**config.mk**
```make
export PLATFORM = asap7
export DESIGN_NAME = instruktions_abruf
export DESIGN_NICKNAME = d
export VERILOG_FILES = /design/src/rtl/instruktions_abruf.sv
export SDC_FILE = /design/constraint.sdc
export NUM_CORES = 1
export LEC_CHECK = 0
export ABC_CLOCK_PERIOD_IN_PS = 330
export BUFFER_PORTS_ARGS = -buffer_cell BUFx2_ASAP7_75t_R
export CORE_ASPECT_RATIO = 1.75
export CORE_MARGIN = 1
export CORE_UTILIZATION = 57
export CORNER = TC
export CTS_BUF_LIST = BUFx8_ASAP7_75t_R
export DETAILED_ROUTE_END_ITERATION = 10
export PLACE_DENSITY_LB_ADDON = 0.2
export SLEW_MARGIN = 25
export SYNTH_ARGS = -nofsm -noshare
export SYNTH_HDL_FRONTEND = slang
export SYNTH_SLANG_ARGS = --single-unit
```
**constraint.sdc**
```tcl
# times in ps, capacitances in fF
create_clock -name Clock -period 330 [get_ports Clock]
set_input_delay 0 -clock Clock [delete_from_list [all_inputs] [get_ports Clock]]
set_output_delay 0 -clock Clock [all_outputs]
set_load 2 [all_outputs]
```
**src/rtl/instruktions_abruf.sv**
```systemverilog
// Instruction fetch stage: holds the program counter, reads one instruction
// word per request over a request/ready handshake, hands it to the decoder
// with a one-cycle strobe, and handles jump redirects including stale
// in-flight reads.
module instruktions_abruf #(
  parameter logic [31:0] StartAdresse = 32'h0000_0000
) (
  input  logic        Clock,
  input  logic        Reset,
  input  logic        Weiter,
  input  logic        Sprung,
  input  logic [31:0] SprungZiel,
  input  logic        SpeicherBereit,
  input  logic [31:0] SpeicherDaten,
  output logic        SpeicherLesen,
  output logic [31:0] SpeicherAdresse,
  output logic [31:0] Instruktion,
  output logic        DekodierSignal,
  output logic [31:0] BefehlsAdresse
);

  // HOLEN latches the fetch address, WARTEN holds the request until the
  // memory answers, BEREIT parks until the control unit asks for more.
  typedef enum logic [1:0] {
    HOLEN  = 2'd0,
    WARTEN = 2'd1,
    BEREIT = 2'd2
  } zustand_t;

  zustand_t    zustand_q, zustand_d;
  logic [31:0] pc_q, pc_d;
  logic [31:0] anfrage_adresse_q, anfrage_adresse_d;
  logic        verwerfen_q, verwerfen_d;
  logic [31:0] instruktion_q, instruktion_d;
  logic [31:0] befehls_adresse_q, befehls_adresse_d;
  logic        dekodier_q, dekodier_d;
  logic        speicher_lesen;

  // Next-state, register updates and the read request, all from the current state.
  always_comb begin
    // NOTE: every signal gets a default first so no path leaves one
    // unassigned; a missing default here would infer a latch.
    zustand_d         = zustand_q;
    pc_d              = pc_q;
    anfrage_adresse_d = anfrage_adresse_q;
    verwerfen_d       = verwerfen_q;
    instruktion_d     = instruktion_q;
    befehls_adresse_d = befehls_adresse_q;
    dekodier_d        = 1'b0;
    speicher_lesen    = 1'b0;

    unique case (zustand_q)
      HOLEN: begin
        anfrage_adresse_d = pc_q;
        if (Sprung) begin
          pc_d              = SprungZiel;
          anfrage_adresse_d = SprungZiel;
        end
        zustand_d = WARTEN;
      end

      WARTEN: begin
        speicher_lesen = 1'b1;
        if (Sprung) pc_d = SprungZiel;
        if (SpeicherBereit) begin
          if (Sprung || verwerfen_q) begin
            // Answer belongs to a redirected stream: drop it and refetch.
            verwerfen_d = 1'b0;
            zustand_d   = HOLEN;
          end else begin
            instruktion_d     = SpeicherDaten;
            befehls_adresse_d = anfrage_adresse_q;
            pc_d              = anfrage_adresse_q + 32'd1;
            dekodier_d        = 1'b1;
            zustand_d         = BEREIT;
          end
        end else if (Sprung) begin
          // Read still in flight; remember to discard its answer.
          verwerfen_d = 1'b1;
        end
      end

      BEREIT: begin
        if (Sprung) pc_d = SprungZiel;
        if (Weiter) zustand_d = HOLEN;
      end

      default: zustand_d = HOLEN;
    endcase
  end

  // State and datapath registers with synchronous reset.
  always_ff @(posedge Clock) begin
    // NOTE: sequential state uses non-blocking assignments so every register
    // samples the values from before this edge.
    if (Reset) begin
      zustand_q         <= HOLEN;
      pc_q              <= StartAdresse;
      anfrage_adresse_q <= StartAdresse;
      verwerfen_q       <= 1'b0;
      instruktion_q     <= 32'h0;
      befehls_adresse_q <= StartAdresse;
      dekodier_q        <= 1'b0;
    end else begin
      zustand_q         <= zustand_d;
      pc_q              <= pc_d;
      anfrage_adresse_q <= anfrage_adresse_d;
      verwerfen_q       <= verwerfen_d;
      instruktion_q     <= instruktion_d;
      befehls_adresse_q <= befehls_adresse_d;
      dekodier_q        <= dekodier_d;
    end
  end

  assign SpeicherLesen   = speicher_lesen;
  assign SpeicherAdresse = anfrage_adresse_q;
  assign Instruktion     = instruktion_q;
  assign DekodierSignal  = dekodier_q;
  assign BefehlsAdresse  = befehls_adresse_q;

endmodule

```
Word-level counts from Yosys, hierarchy flattened

Index checks and enable logic that the tools add are counted.
Widths: inputs -> output; s select.

Bits in registers: 132
Output and inout port bits: 98
Logic and storage cells: 38

Bitwise logic cells: 3
Add/subtract/negate cells: 1
Equal/unequal tests: 5
Multiplexer cells: 13
Reductions and logical operators: 9

Operator list:

| operator              | count |
|---|---|
| $mux 32               | 3 |
| $pmux 32 s2           | 1 |
| $add 32x1->32 const B | 1 |
| $mux 2                | 3 |
| $pmux 2 s3            | 1 |
| $reduce_and 3->1      | 2 |
| $mux 1                | 5 |
| $ne 2x2->1 const B    | 2 |
| $reduce_bool 2->1     | 2 |
| $not 1->1             | 3 |
| $reduce_or 3->1       | 1 |
| $eq 2x1->1 const B    | 1 |
| $eq 2x2->1 const B    | 1 |
| $logic_not 2->1       | 1 |
| $ne 2x1->1 const B    | 1 |
| $reduce_and 2->1      | 1 |
| $reduce_or 2->1       | 1 |
| $logic_or 1x1->1      | 1 |

Depth between registers and ports, before layout

Gate-level depths: netlist of the first run.

Word-level depth: 4
Depth in mapped cells: 8

Worst setup path before layout of the first run

OpenSTA, ideal clock, no wires.

Kind: register to register
From: register anfrage_adresse_q[3], in the netlist SpeicherAdresse[3]
To: register pc_q[30]
Cell stages (with the launch flop): 7
Period minus slack after synthesis: 315.6 ps
Setup time: 6.8 ps
Slack: 14.4 ps
Data required time: 323.2 ps
Arrival time: 308.8 ps
Cell sequence: DFFHQNx1 > OR5x1 > BUFx6f > OR3x2 > OR3x2 > OR5x1 > OA211x2

Cells in the longest elaborated chain, start to end: 4

RTL lines:

| what                   | line | RTL |
|---|---|---|
| from (decl)            | 32   | `logic [31:0] anfrage_adresse_q, anfrage_adresse_d;` |
| from (signal assigned) | 99   | `anfrage_adresse_q <= StartAdresse;` |
| from (signal assigned) | 107  | `anfrage_adresse_q <= anfrage_adresse_d;` |
| $add 32x1->32          | 73   | `pc_d = anfrage_adresse_q + 32'd1;` |
| $mux 32                | 66   | `if (Sprung \|\| verwerfen_q) begin` |
| $mux 32                | 65   | `if (SpeicherBereit) begin` |
| $pmux 32 s2            | 52   | `unique case (zustand_q)` |
| to (signal assigned)   | 98   | `pc_q <= StartAdresse;` |
| to (signal assigned)   | 106  | `pc_q <= pc_d;` |
| to (decl)              | 31   | `logic [31:0] pc_q, pc_d;` |

No other way between the ends.
A chain may end at the register's enable or synchronous reset.

Final worst setup path of the first run

From: register verwerfen_q
To: register pc_q[8]

Cells in the longest elaborated chain, start to end: 4

RTL lines:

| what                   | line | RTL |
|---|---|---|
| from (decl)            | 33   | `logic verwerfen_q, verwerfen_d;` |
| from (signal assigned) | 108  | `verwerfen_q <= verwerfen_d;` |
| $logic_or 1x1->1       | 66   |  |
| $mux 32                | 66   |  |
| $mux 32                | 65   |  |
| $pmux 32 s2            | 52   |  |

No other way between the ends.

==> flow_summary_export.csv, run 1 <==
group,metric,value,unit
timing,setup_viol,0,
critical_path,cp-end-kind,"flip-flop",
timing,timing.fmax,3.19,GHz
route,first_iter_violations,181,
route,routed_wl,2.21,mm
placement,pre_cts_slack,21.1,ps
route,vias_per_cell,6.85,
pwr,leakage,0.108,uW
floorplanning,die_y,19.0,um
clocking,clock_sinks,132,
timing,finalHoldViolations,0,
timing,fin_crit_sh,94.9,%
clocking,cts_buffers,17,
synth,netlist-cell-type-count,30,
synth,synth_nets,802,
synth,yosysWarningCount,1,
timing,fin_setup_tns,0,ps
pwr,clkPwrFrac,33.6,%
timing,tightest_slew,146,ps
pwr,ir_drop,5600,uV
critical_path,critical_path_required,385,ps
layout,areaGrowthSynthToFinish,26.6,%
timing,fin_crit,313,ps
timing,rsz0062_at_grt,"no",
synth,synth-compound-area-share,27.3,%
layout,drive_above_1_share,51.9,%
floorplanning,die_w,11.7,um
pwr,seqPwrFrac,46.1,%
synth,synthSimpleGateAreaFrac,18.4,%
route,antenna_left,0,
timing,timing.final.max_slew_violations,0,
pwr,cell_internal_pwr,856,uW
critical_path,crit_path_start_kind,"flip-flop",
route,drtPass1Iterations,5,
floorplanning,coreArea,161,um2
critical_path,cp-endpoint,"pc_q[8]",
critical_path,critical_path_class,"flip-flop to flip-flop",
synth,synth_xor_area_share,2.57,%
grt,grtUsageTotal,12.2,%
synth,synth_comb_area_leader,"compound AO/OA/AOI/OAI gates",
pwr,switching_power,319,uW
clocking,cts.clk_slew.worst_paths,16,ps
critical_path,critical_path.max_stage_delay,60,ps
clocking,cts-root-buf,"BUFx8",
critical_path,cp.depth,6,
grt,overflow,0,
timing,final.setup.worst_slack,16.9,ps
critical_path,r2r_end,"pc_q[8]",
critical_path,critical_path.slowest_cell,"DFFHQNx1",
floorplanning,ioPinCount,167,
critical_path,cp.buffers_inverters,1,
route,drcViolationCount,0,
clocking,postCtsSetupBuffers,0,
grt,top_usage_layer,"M3",
pwr,power_density,9910,nW/um2
layout,nets,1041,
placement,dp_hpwl,1.57,mm
floorplanning,start_util,58.2,%
clocking,clk_path_buf_depth,2,
placement,finalWeightedCongestion,0.542,
status,status,"finished clean",
synth,synthCells,733,
critical_path,timing.rr.start,"verwerfen_q",
clocking,cts_tree,"built",
grt,grt_use_m4,3.20,%
clocking,insertion_delay,63,ps
synth,syn_area,93.7,um2
route,wl_per_cell,2.00,um
grt,use_m2,23.2,%
hold_path,min_path_type,"input port to flip-flop",
run,cap_violations,0,
timing,slew_headroom,54.4,%
clocking,cts_max_level,4,
synth,ys_ff_latch,132,
pwr,swShare,27.2,%
layout,final_cells,1108,
route,vias,7587,
grt,m3_usage,28.3,%
synth,avgSynthCellArea,0.128,um2
pwr,p_total,1180,uW
grt,first_global_vias,7460,
timing,finalClockSkew,4.35,ps
grt,grt_max_degree,97,
critical_path,path_max_fanout,96,
placement,io_buffers,166,
critical_path,path_delay_family,"simple AND/OR/NAND/NOR gates",
floorplanning,num_rows,62,
synth,synth_fa_ha_area_share,0,%
critical_path,rr_worst_depth,6,
critical_path,startpoint,"verwerfen_q",
grt,grt_pass1_wl,3.53,mm
critical_path,cp.arrival,368,ps
pwr,p_comb_share,20.3,%
critical_path,r2r_slack,17,ps
placement,placedCellCount,1000,
critical_path,cp_cell_sequence,"NAND2x1, OR4x1, BUFx24, AND2x2, OR3x1, OA211x2",
hold_path,min_from,"SprungZiel[2]",
floorplanning,die-area,222,um2
synth,ys_seq_area_share,41.1,%
layout,insertedDiodeCount,0,
==> metrics by stage <==
stage / util [%] / area, um2 / hold WS [ps]
2_1_floorplan: - / 93.7 / 12.8
3_3_place_gp: 67.6 / 109 / 30.7
3_5_place_dp: 67.6 / 109 / 32.7
4_1_cts: 73.7 / 119 / 0.532
5_1_grt: 73.7 / 119 / 0.239
6_report: 73.7 / 119 / 2.81
==> flip-flops by register name, summed over array words and instances, names as in the netlist <==
| register | flops |
|---|---|
| BefehlsAdresse | 32 |
| Instruktion | 32 |
| SpeicherAdresse | 32 |
| pc_q | 32 |
| zustand_q | 2 |
| DekodierSignal | 1 |
| verwerfen_q | 1 |
==> metal layers <==
metal  part of all wire, %  wire, um  vias up
M3                      56      1240      495
M4                     9.2       203      112
M7                       0         0        -
M1                       -         -     2957
M6                       0         0        0
M2                      31       682     4023
M5                     4.1        91        0
==> final cells by class <==
cell class | instances | area [um2]
fillers | 804 | 42.4
clock buffers | 20 | 3.50
well taps | 124 | 3.62
multi-input cells | 418 | 45.3
flip-flops and latches | 132 | 38.5
repair buffers | 281 | 21.6
inverters | 122 | 5.35
clock inverters | 11 | 0.729
==> cell usage after synthesis <==
master      n  area (um2)
AND5x1      1       0.117
INVx1     122        5.34
OR5x1       6       0.700
OR2x2      46        4.02
NOR3x1      1       0.160
NAND2x1    60        5.25
AO21x1     33        2.89
OA222x2     1       0.175
DFFHQNx1  132        38.5
AO22x1      3       0.394
BUFx2      58        4.23
AND3x1      9       0.787
AO221x1    11        1.60
AND2x2     22        1.92
AND4x1      2       0.204
OR3x1      18        1.57
XNOR2x2    15        2.41
AOI21x1    13        1.52
OR3x2       2       0.204
AO32x1      2       0.233
OR4x1      10        1.02
OA21x2      6       0.612
OAI21x1    11        1.28
OA31x2      1       0.219
BUFx3       2       0.175
OA211x2   106        12.4
AOI211x1   20        3.50
AOI221x1    4       0.816
NOR2x1     15        1.31
BUFx6f      1       0.146
==> cell families after synthesis <==
| kind of cell | count (synthesis) |
|---|---|
| AOI/OAI and AO/OA | 211 |
| buffers and inverters | 183 |
| xor gates and xnor gates | 15 |
| DFF | 132 |
| and+or+nand+nor | 192 |
==> cell usage in the layout (no fill, tap or decap), types with 13 or more instances in the layout <==
master    synthesis  layout
OA211x2         106     106
NOR2x1           15      15
BUFx2            58     243
NAND2x1          60      60
OR2x2            46      46
OR3x1            18      18
AND2x2           22      22
BUFx3             2      34
BUFx8             0      20
INVx1           122     122
AOI21x1          13      13
DFFHQNx1        132     132
AO21x1           33      33
AOI211x1         20      20
XNOR2x2          15      15
==> tightest hold or removal path, delay by kind of cell <==
| kind | cells | cell delay, ps |
|---|---|---|
| compound gates | 2 | 34 |
| buf+inv | 2 | 33 |
| simple gates | 1 | 9 |
==> power groups by stage <==
stage / clock [uW] / sequential (uW) / combinational, uW
floorplan: 0 / 556 / 155
global placement: 0 / 555 / 219
detailed placement: 0 / 556 / 222
CTS: 397 / 542 / 238
global route: 410 / 543 / 250
finish: 395 / 542 / 239
==> worst min-delay path by stage <==
stage | to | slack (ps) | cells past startpoint
4_1_cts | pc_q[11] | 0.5 | 5
3_3_place_gp | zustand_q[1] | 31 | 3
2_1_floorplan | zustand_q[1] | 13 | 2
6_report | SpeicherAdresse[2] | 3 | 5
5_1_grt | SpeicherAdresse[2] | 0.2 | 5
3_5_place_dp | zustand_q[1] | 33 | 3
==> repair_timing <==
item	4_1_cts	5_1_grt
hold buffers	77	0
setup endpoints to repair	0	0
hold endpoints to repair	76	0
resized for setup	0	0
(Power assumes the default switching activity.)
==> run 2, diff against run 1 <==
- ABC_CLOCK_PERIOD_IN_PS: 330 -> 300
- clock period: 330 -> 300 ps (I/O delays scaled with it)
==> run 2 against run 1 <==
Sequential power up 9.6%; clock power grew 15%; maximum frequency grew 5.8%; wire length is 3.4% higher; largest cell class unchanged.
==> flow_summary_export.csv, run 2 (same netlist as run 1, synthesis figures left out) <==
group,metric,value,unit
status,status,"finished clean",
timing,timing.final.max_slew_violations,0,
layout,fill_cells,834,
timing,setup_viol,0,
route,vias,7619,
critical_path,critical_path_class,"flip-flop to flip-flop",
clocking,cts_tree,"built",
timing,fin_setup_tns,0,ps
critical_path,cp.arrival,346,ps
layout,utilization,74.8,%
layout,mostFrequentLayoutCells,"BUFx2 (240), DFFHQNx1 (132), INVx1 (122)",
placement,io_buffers,166,
pwr,clkPwrFrac,34.5,%
critical_path,path_max_fanout,7,
layout,final_area,120,um2
placement,pre_cts_slack,-0.500,ps
timing,tightest_slew,144,ps
floorplanning,die_y,19.0,um
grt,overflow,0,
critical_path,crit_path_start_kind,"flip-flop",
clocking,cts_buffers,17,
floorplanning,ioPinCount,167,
timing,fin_crit_sh,98.7,%
clocking,cts-root-buf,"BUFx8",
timing,rsz0062_at_grt,"yes",
floorplanning,num_rows,62,
placement,dp_hpwl,1.61,mm
layout,nets,1055,
timing,holdWs,1.41,ps
pwr,cell_internal_pwr,949,uW
pwr,power_density,10900,nW/um2
hold_path,min_path_type,"input port to flip-flop",
clocking,clk_path_buf_depth,2,
critical_path,critical_path_required,350,ps
route,wl_per_cell,2.04,um
critical_path,cp-end-kind,"flip-flop",
grt,grt_pass1_wl,3.64,mm
route,routed_wl,2.29,mm
timing,finalClockSkew,5.25,ps
grt,grt_max_degree,54,
route,first_iter_violations,127,
grt,first_global_vias,7467,
placement,placed_area,110,um2
floorplanning,coreArea,161,um2
pwr,p_comb_share,20.4,%
timing,final.setup.worst_slack,4.01,ps
pwr,swShare,27.9,%
layout,drive_above_1_share,52.7,%
clocking,insertion_delay,65,ps
hold_path,min_path_cells,5,
placement,finalWeightedCongestion,0.552,
grt,grtUsageTotal,12.6,%
timing,finalHoldViolations,0,
pwr,switching_power,367,uW
clocking,cts_max_level,4,
floorplanning,die-area,222,um2
clocking,clock_sinks,132,
route,vias_per_cell,6.78,
critical_path,rr_worst_depth,6,
route,drtPass1Iterations,4,
clocking,cts_resized,0,
pwr,ir_drop,5690,uV
route,route.m3.wl,1.28,mm
layout,insertedDiodeCount,0,
layout,areaGrowthSynthToFinish,28.5,%
clocking,cts.clk_slew.worst_paths,15,ps
route,drcViolationCount,0,
floorplanning,start_util,58.2,%
timing,slew_headroom,55.1,%
timing,fin_crit,296,ps
timing,timing.fmax,3.38,GHz
layout,final_common_cell,"BUFx2",
route,antenna_left,0,
pwr,leakage,0.112,uW
run,cap_violations,0,
route,wl_m4,213,um
pwr,seqPwrFrac,45.1,%
floorplanning,die_w,11.7,um
route,wl_m2,705,um
run 2: cell types whose count changed in the layout (fill, tap and decap cells not counted), sizes merged:
cell,previous run,this run
BUF,301,315
INV,133,134
run 2: what timing repair did:
item,4_1_cts,5_1_grt
endpoints found under the hold margin,76,1
setup endpoints to repair,0,6
hold buffers,73,1
setup buffers,0,3
run 2: metrics by stage:
step	power, uW	instances
floorplan	783	733
global placement	857	1014
detailed placement	861	1014
CTS	1320	1119
global route	1350	1123
finish	1320	1123
run 2: worst max-delay path, cell delays in order (launching register included):
cell and delay (ps):
DFFHQNx1 53, OR5x1 61, OR3x2 52, BUFx6f 27, OR3x1 34, XNOR2x2 31
OA211x2 24
run 2: path summary, 6_finish.rpt:
kind | start | end | slack (ps)
worst max-delay path | SpeicherAdresse[3] | pc_q[17] | 4
worst min-delay path | SprungZiel[2] | SpeicherAdresse[2] | 1
worst max register to register | SpeicherAdresse[3] | pc_q[17] | 4
worst min register to register | BefehlsAdresse[31] | BefehlsAdresse[31] | 59
run 2: area by class of cell:
cell class              instances  area [um2]  share of cell area (%)
flip-flops and latches        132        38.5                    32.0
clock buffers                  20        3.50                    2.91
multi-input cells             418        45.3                    37.6
clock inverters                12       0.977                   0.811
well taps                     124        3.62                    3.00
inverters                     122        5.35                    4.44
repair buffers                295        23.2                    19.3
run 2: routing by layer:
| layer | part of all wire (%) | track usage, % |
|---|---|---|
| M3 | 56 | 29.5 |
| M4 | 9.3 | 3.18 |
| M7 | 0 | 0 |
| M6 | 0 | 0 |
| M5 | 4.0 | 4.09 |
| M2 | 31 | 23.9 |
run 2: power by group through the flow:
stage	Sequential [uW]	Clock [uW]	Combinational, uW
after floorplan	612	0	171
after global placement	609	0	247
after detailed placement	610	0	250
after CTS	594	457	267
after global routing	595	471	280
final	594	454	268
==> run 3, diff against run 2 <==
- CAP_MARGIN: not set -> 20
- RECOVER_POWER: not set -> 25
==> run 3 against run 2 <==
Sequential power is essentially flat; final cell count is the same; total power is essentially flat; flip-flop and latch count is the same; critical endpoint unchanged; largest cell class unchanged; highest routed layer unchanged.
==> flow_summary_export.csv, run 3 (same netlist as run 1, synthesis figures left out) <==
group,metric,value,unit
status,status,"finished clean",
route,drtPass1Iterations,4,
clocking,cts_resized,0,
timing,fin_setup_tns,0,ps
layout,nets,1055,
floorplanning,num_rows,62,
layout,areaGrowthSynthToFinish,28.5,%
route,antenna_left,0,
timing,timing.final.max_slew_violations,0,
timing,slew_headroom,55.1,%
critical_path,r2r_end,"pc_q[17]",
critical_path,critical_path.max_stage_delay,61,ps
grt,grt_max_degree,54,
timing,setup_viol,0,
critical_path,timing.rr.start,"SpeicherAdresse[3]",
hold_path,min_from,"SprungZiel[2]",
critical_path,critical_path.slowest_cell,"OR5x1",
layout,final_area,120,um2
timing,finalClockSkew,5.25,ps
layout,drive_above_1_share,52.7,%
hold_path,min_to,"SpeicherAdresse[2]",
critical_path,crit_path_start_kind,"flip-flop",
placement,finalWeightedCongestion,0.552,
critical_path,cp.arrival,346,ps
clocking,cts_max_level,4,
floorplanning,ioPinCount,167,
clocking,cts-root-buf,"BUFx8",
critical_path,cp_cell_sequence,"OR5x1, OR3x2, BUFx6f, OR3x1, XNOR2x2, OA211x2",
clocking,cts_buffers,17,
route,route.m3.wl,1.28,mm
grt,grtUsageTotal,12.6,%
timing,tightest_slew,144,ps
placement,placed_area,110,um2
route,first_iter_violations,127,
critical_path,cp.buffers_inverters,1,
route,vias_per_cell,6.78,
timing,rsz0062_at_grt,"yes",
critical_path,cp-end-kind,"flip-flop",
clocking,cts.clk_slew.worst_paths,15,ps
route,routed_wl,2.29,mm
critical_path,path_delay_family,"simple AND/OR/NAND/NOR gates",
layout,insertedDiodeCount,0,
timing,fin_crit_sh,98.7,%
critical_path,critical_path_class,"flip-flop to flip-flop",
critical_path,path_max_fanout,7,
pwr,power_density,10900,nW/um2
layout,final_cells,1123,
pwr,p_total,1320,uW
hold_path,min_path_type,"input port to flip-flop",
critical_path,rr_worst_depth,6,
floorplanning,die-area,222,um2
route,vias,7619,
route,wl_m4,213,um
floorplanning,start_util,58.2,%
pwr,ir_drop,5690,uV
hold_path,min_path_cells,5,
grt,first_global_vias,7467,
layout,final_common_cell,"BUFx2",
placement,io_buffers,166,
timing,timing.fmax,3.38,GHz
clocking,insertion_delay,65,ps
floorplanning,coreArea,161,um2
clocking,clock_sinks,132,
clocking,clk_path_buf_depth,2,
pwr,leakage,0.112,uW
timing,final.setup.worst_slack,4.01,ps
route,drcViolationCount,0,
critical_path,critical_path_required,350,ps
critical_path,r2r_slack,4,ps
placement,dp_hpwl,1.61,mm
floorplanning,die_y,19.0,um
clocking,cts_tree,"built",
route,wl_per_cell,2.04,um
placement,placedCellCount,1014,
timing,finalHoldViolations,0,
grt,grt_pass1_wl,3.64,mm
route,wl_m2,705,um
placement,pre_cts_slack,-0.500,ps
layout,mostFrequentLayoutCells,"BUFx2 (241), DFFHQNx1 (132), INVx1 (122)",
run,cap_violations,0,
floorplanning,die_w,11.7,um
grt,overflow,0,
timing,fin_crit,296,ps
[run 3: layout make-up]
class | instances | area, um2
clock inverters | 12 | 0.977
fillers | 835 | 40.5
inverters | 122 | 5.35
clock buffers | 20 | 3.50
repair buffers | 295 | 23.2
multi-input cells | 418 | 45.3
flip-flops and latches | 132 | 38.5
well taps | 124 | 3.62
[run 3: repair_timing]
action,in CTS,in global routing
hold buffers,73,1
setup endpoints to repair,0,6
hold endpoints to repair,76,1
setup buffers,0,3
[run 3: per-stage QoR]
| stage | utilization [%] | hold WS, ps |
|---|---|---|
| floorplan | - | 12.8 |
| global placement | 68.5 | 29.0 |
| detailed placement | 68.5 | 30.0 |
| CTS | 74.6 | 0.320 |
| global route | 74.8 | 0.541 |
| finish | 74.8 | 1.41 |
[run 3: worst max-delay path by stage]
stage	to	startpoint	cells past startpoint	slack (ps)
finish	pc_q[17]	SpeicherAdresse[3]	6	4
global placement	pc_q[17]	SpeicherAdresse[4]	6	3
detailed placement	pc_q[17]	SpeicherAdresse[4]	6	-0.5
global route	pc_q[17]	SpeicherAdresse[3]	6	-2
floorplan	pc_q[30]	SpeicherAdresse[0]	6	-8
CTS	pc_q[17]	SpeicherAdresse[4]	6	1
[run 3: routing by layer]
| layer | share of wire (%) | GRT usage [%] |
|---|---|---|
| M2 | 31 | 23.9 |
| M3 | 56 | 29.5 |
| M4 | 9.3 | 3.18 |
| M5 | 4.0 | 4.09 |
| M6 | 0 | 0 |
| M7 | 0 | 0 |
[run 3: where the power goes]
part / switching, uW / total [uW] / leakage [uW] / internal (uW)
Sequential: 23.0 / 594 / 0.0296 / 571
Clock: 212 / 454 / 0.00587 / 242
Combinational: 132 / 268 / 0.0769 / 136
Total: 367 / 1320 / 0.112 / 949
[run 3: worst min-delay path, delay by kind of cell]
family                 cells  cell delay, ps
AO/OA/AOI/OAI              2              33
buffers and inverters      2              34
AND/OR/NAND/NOR            1               9
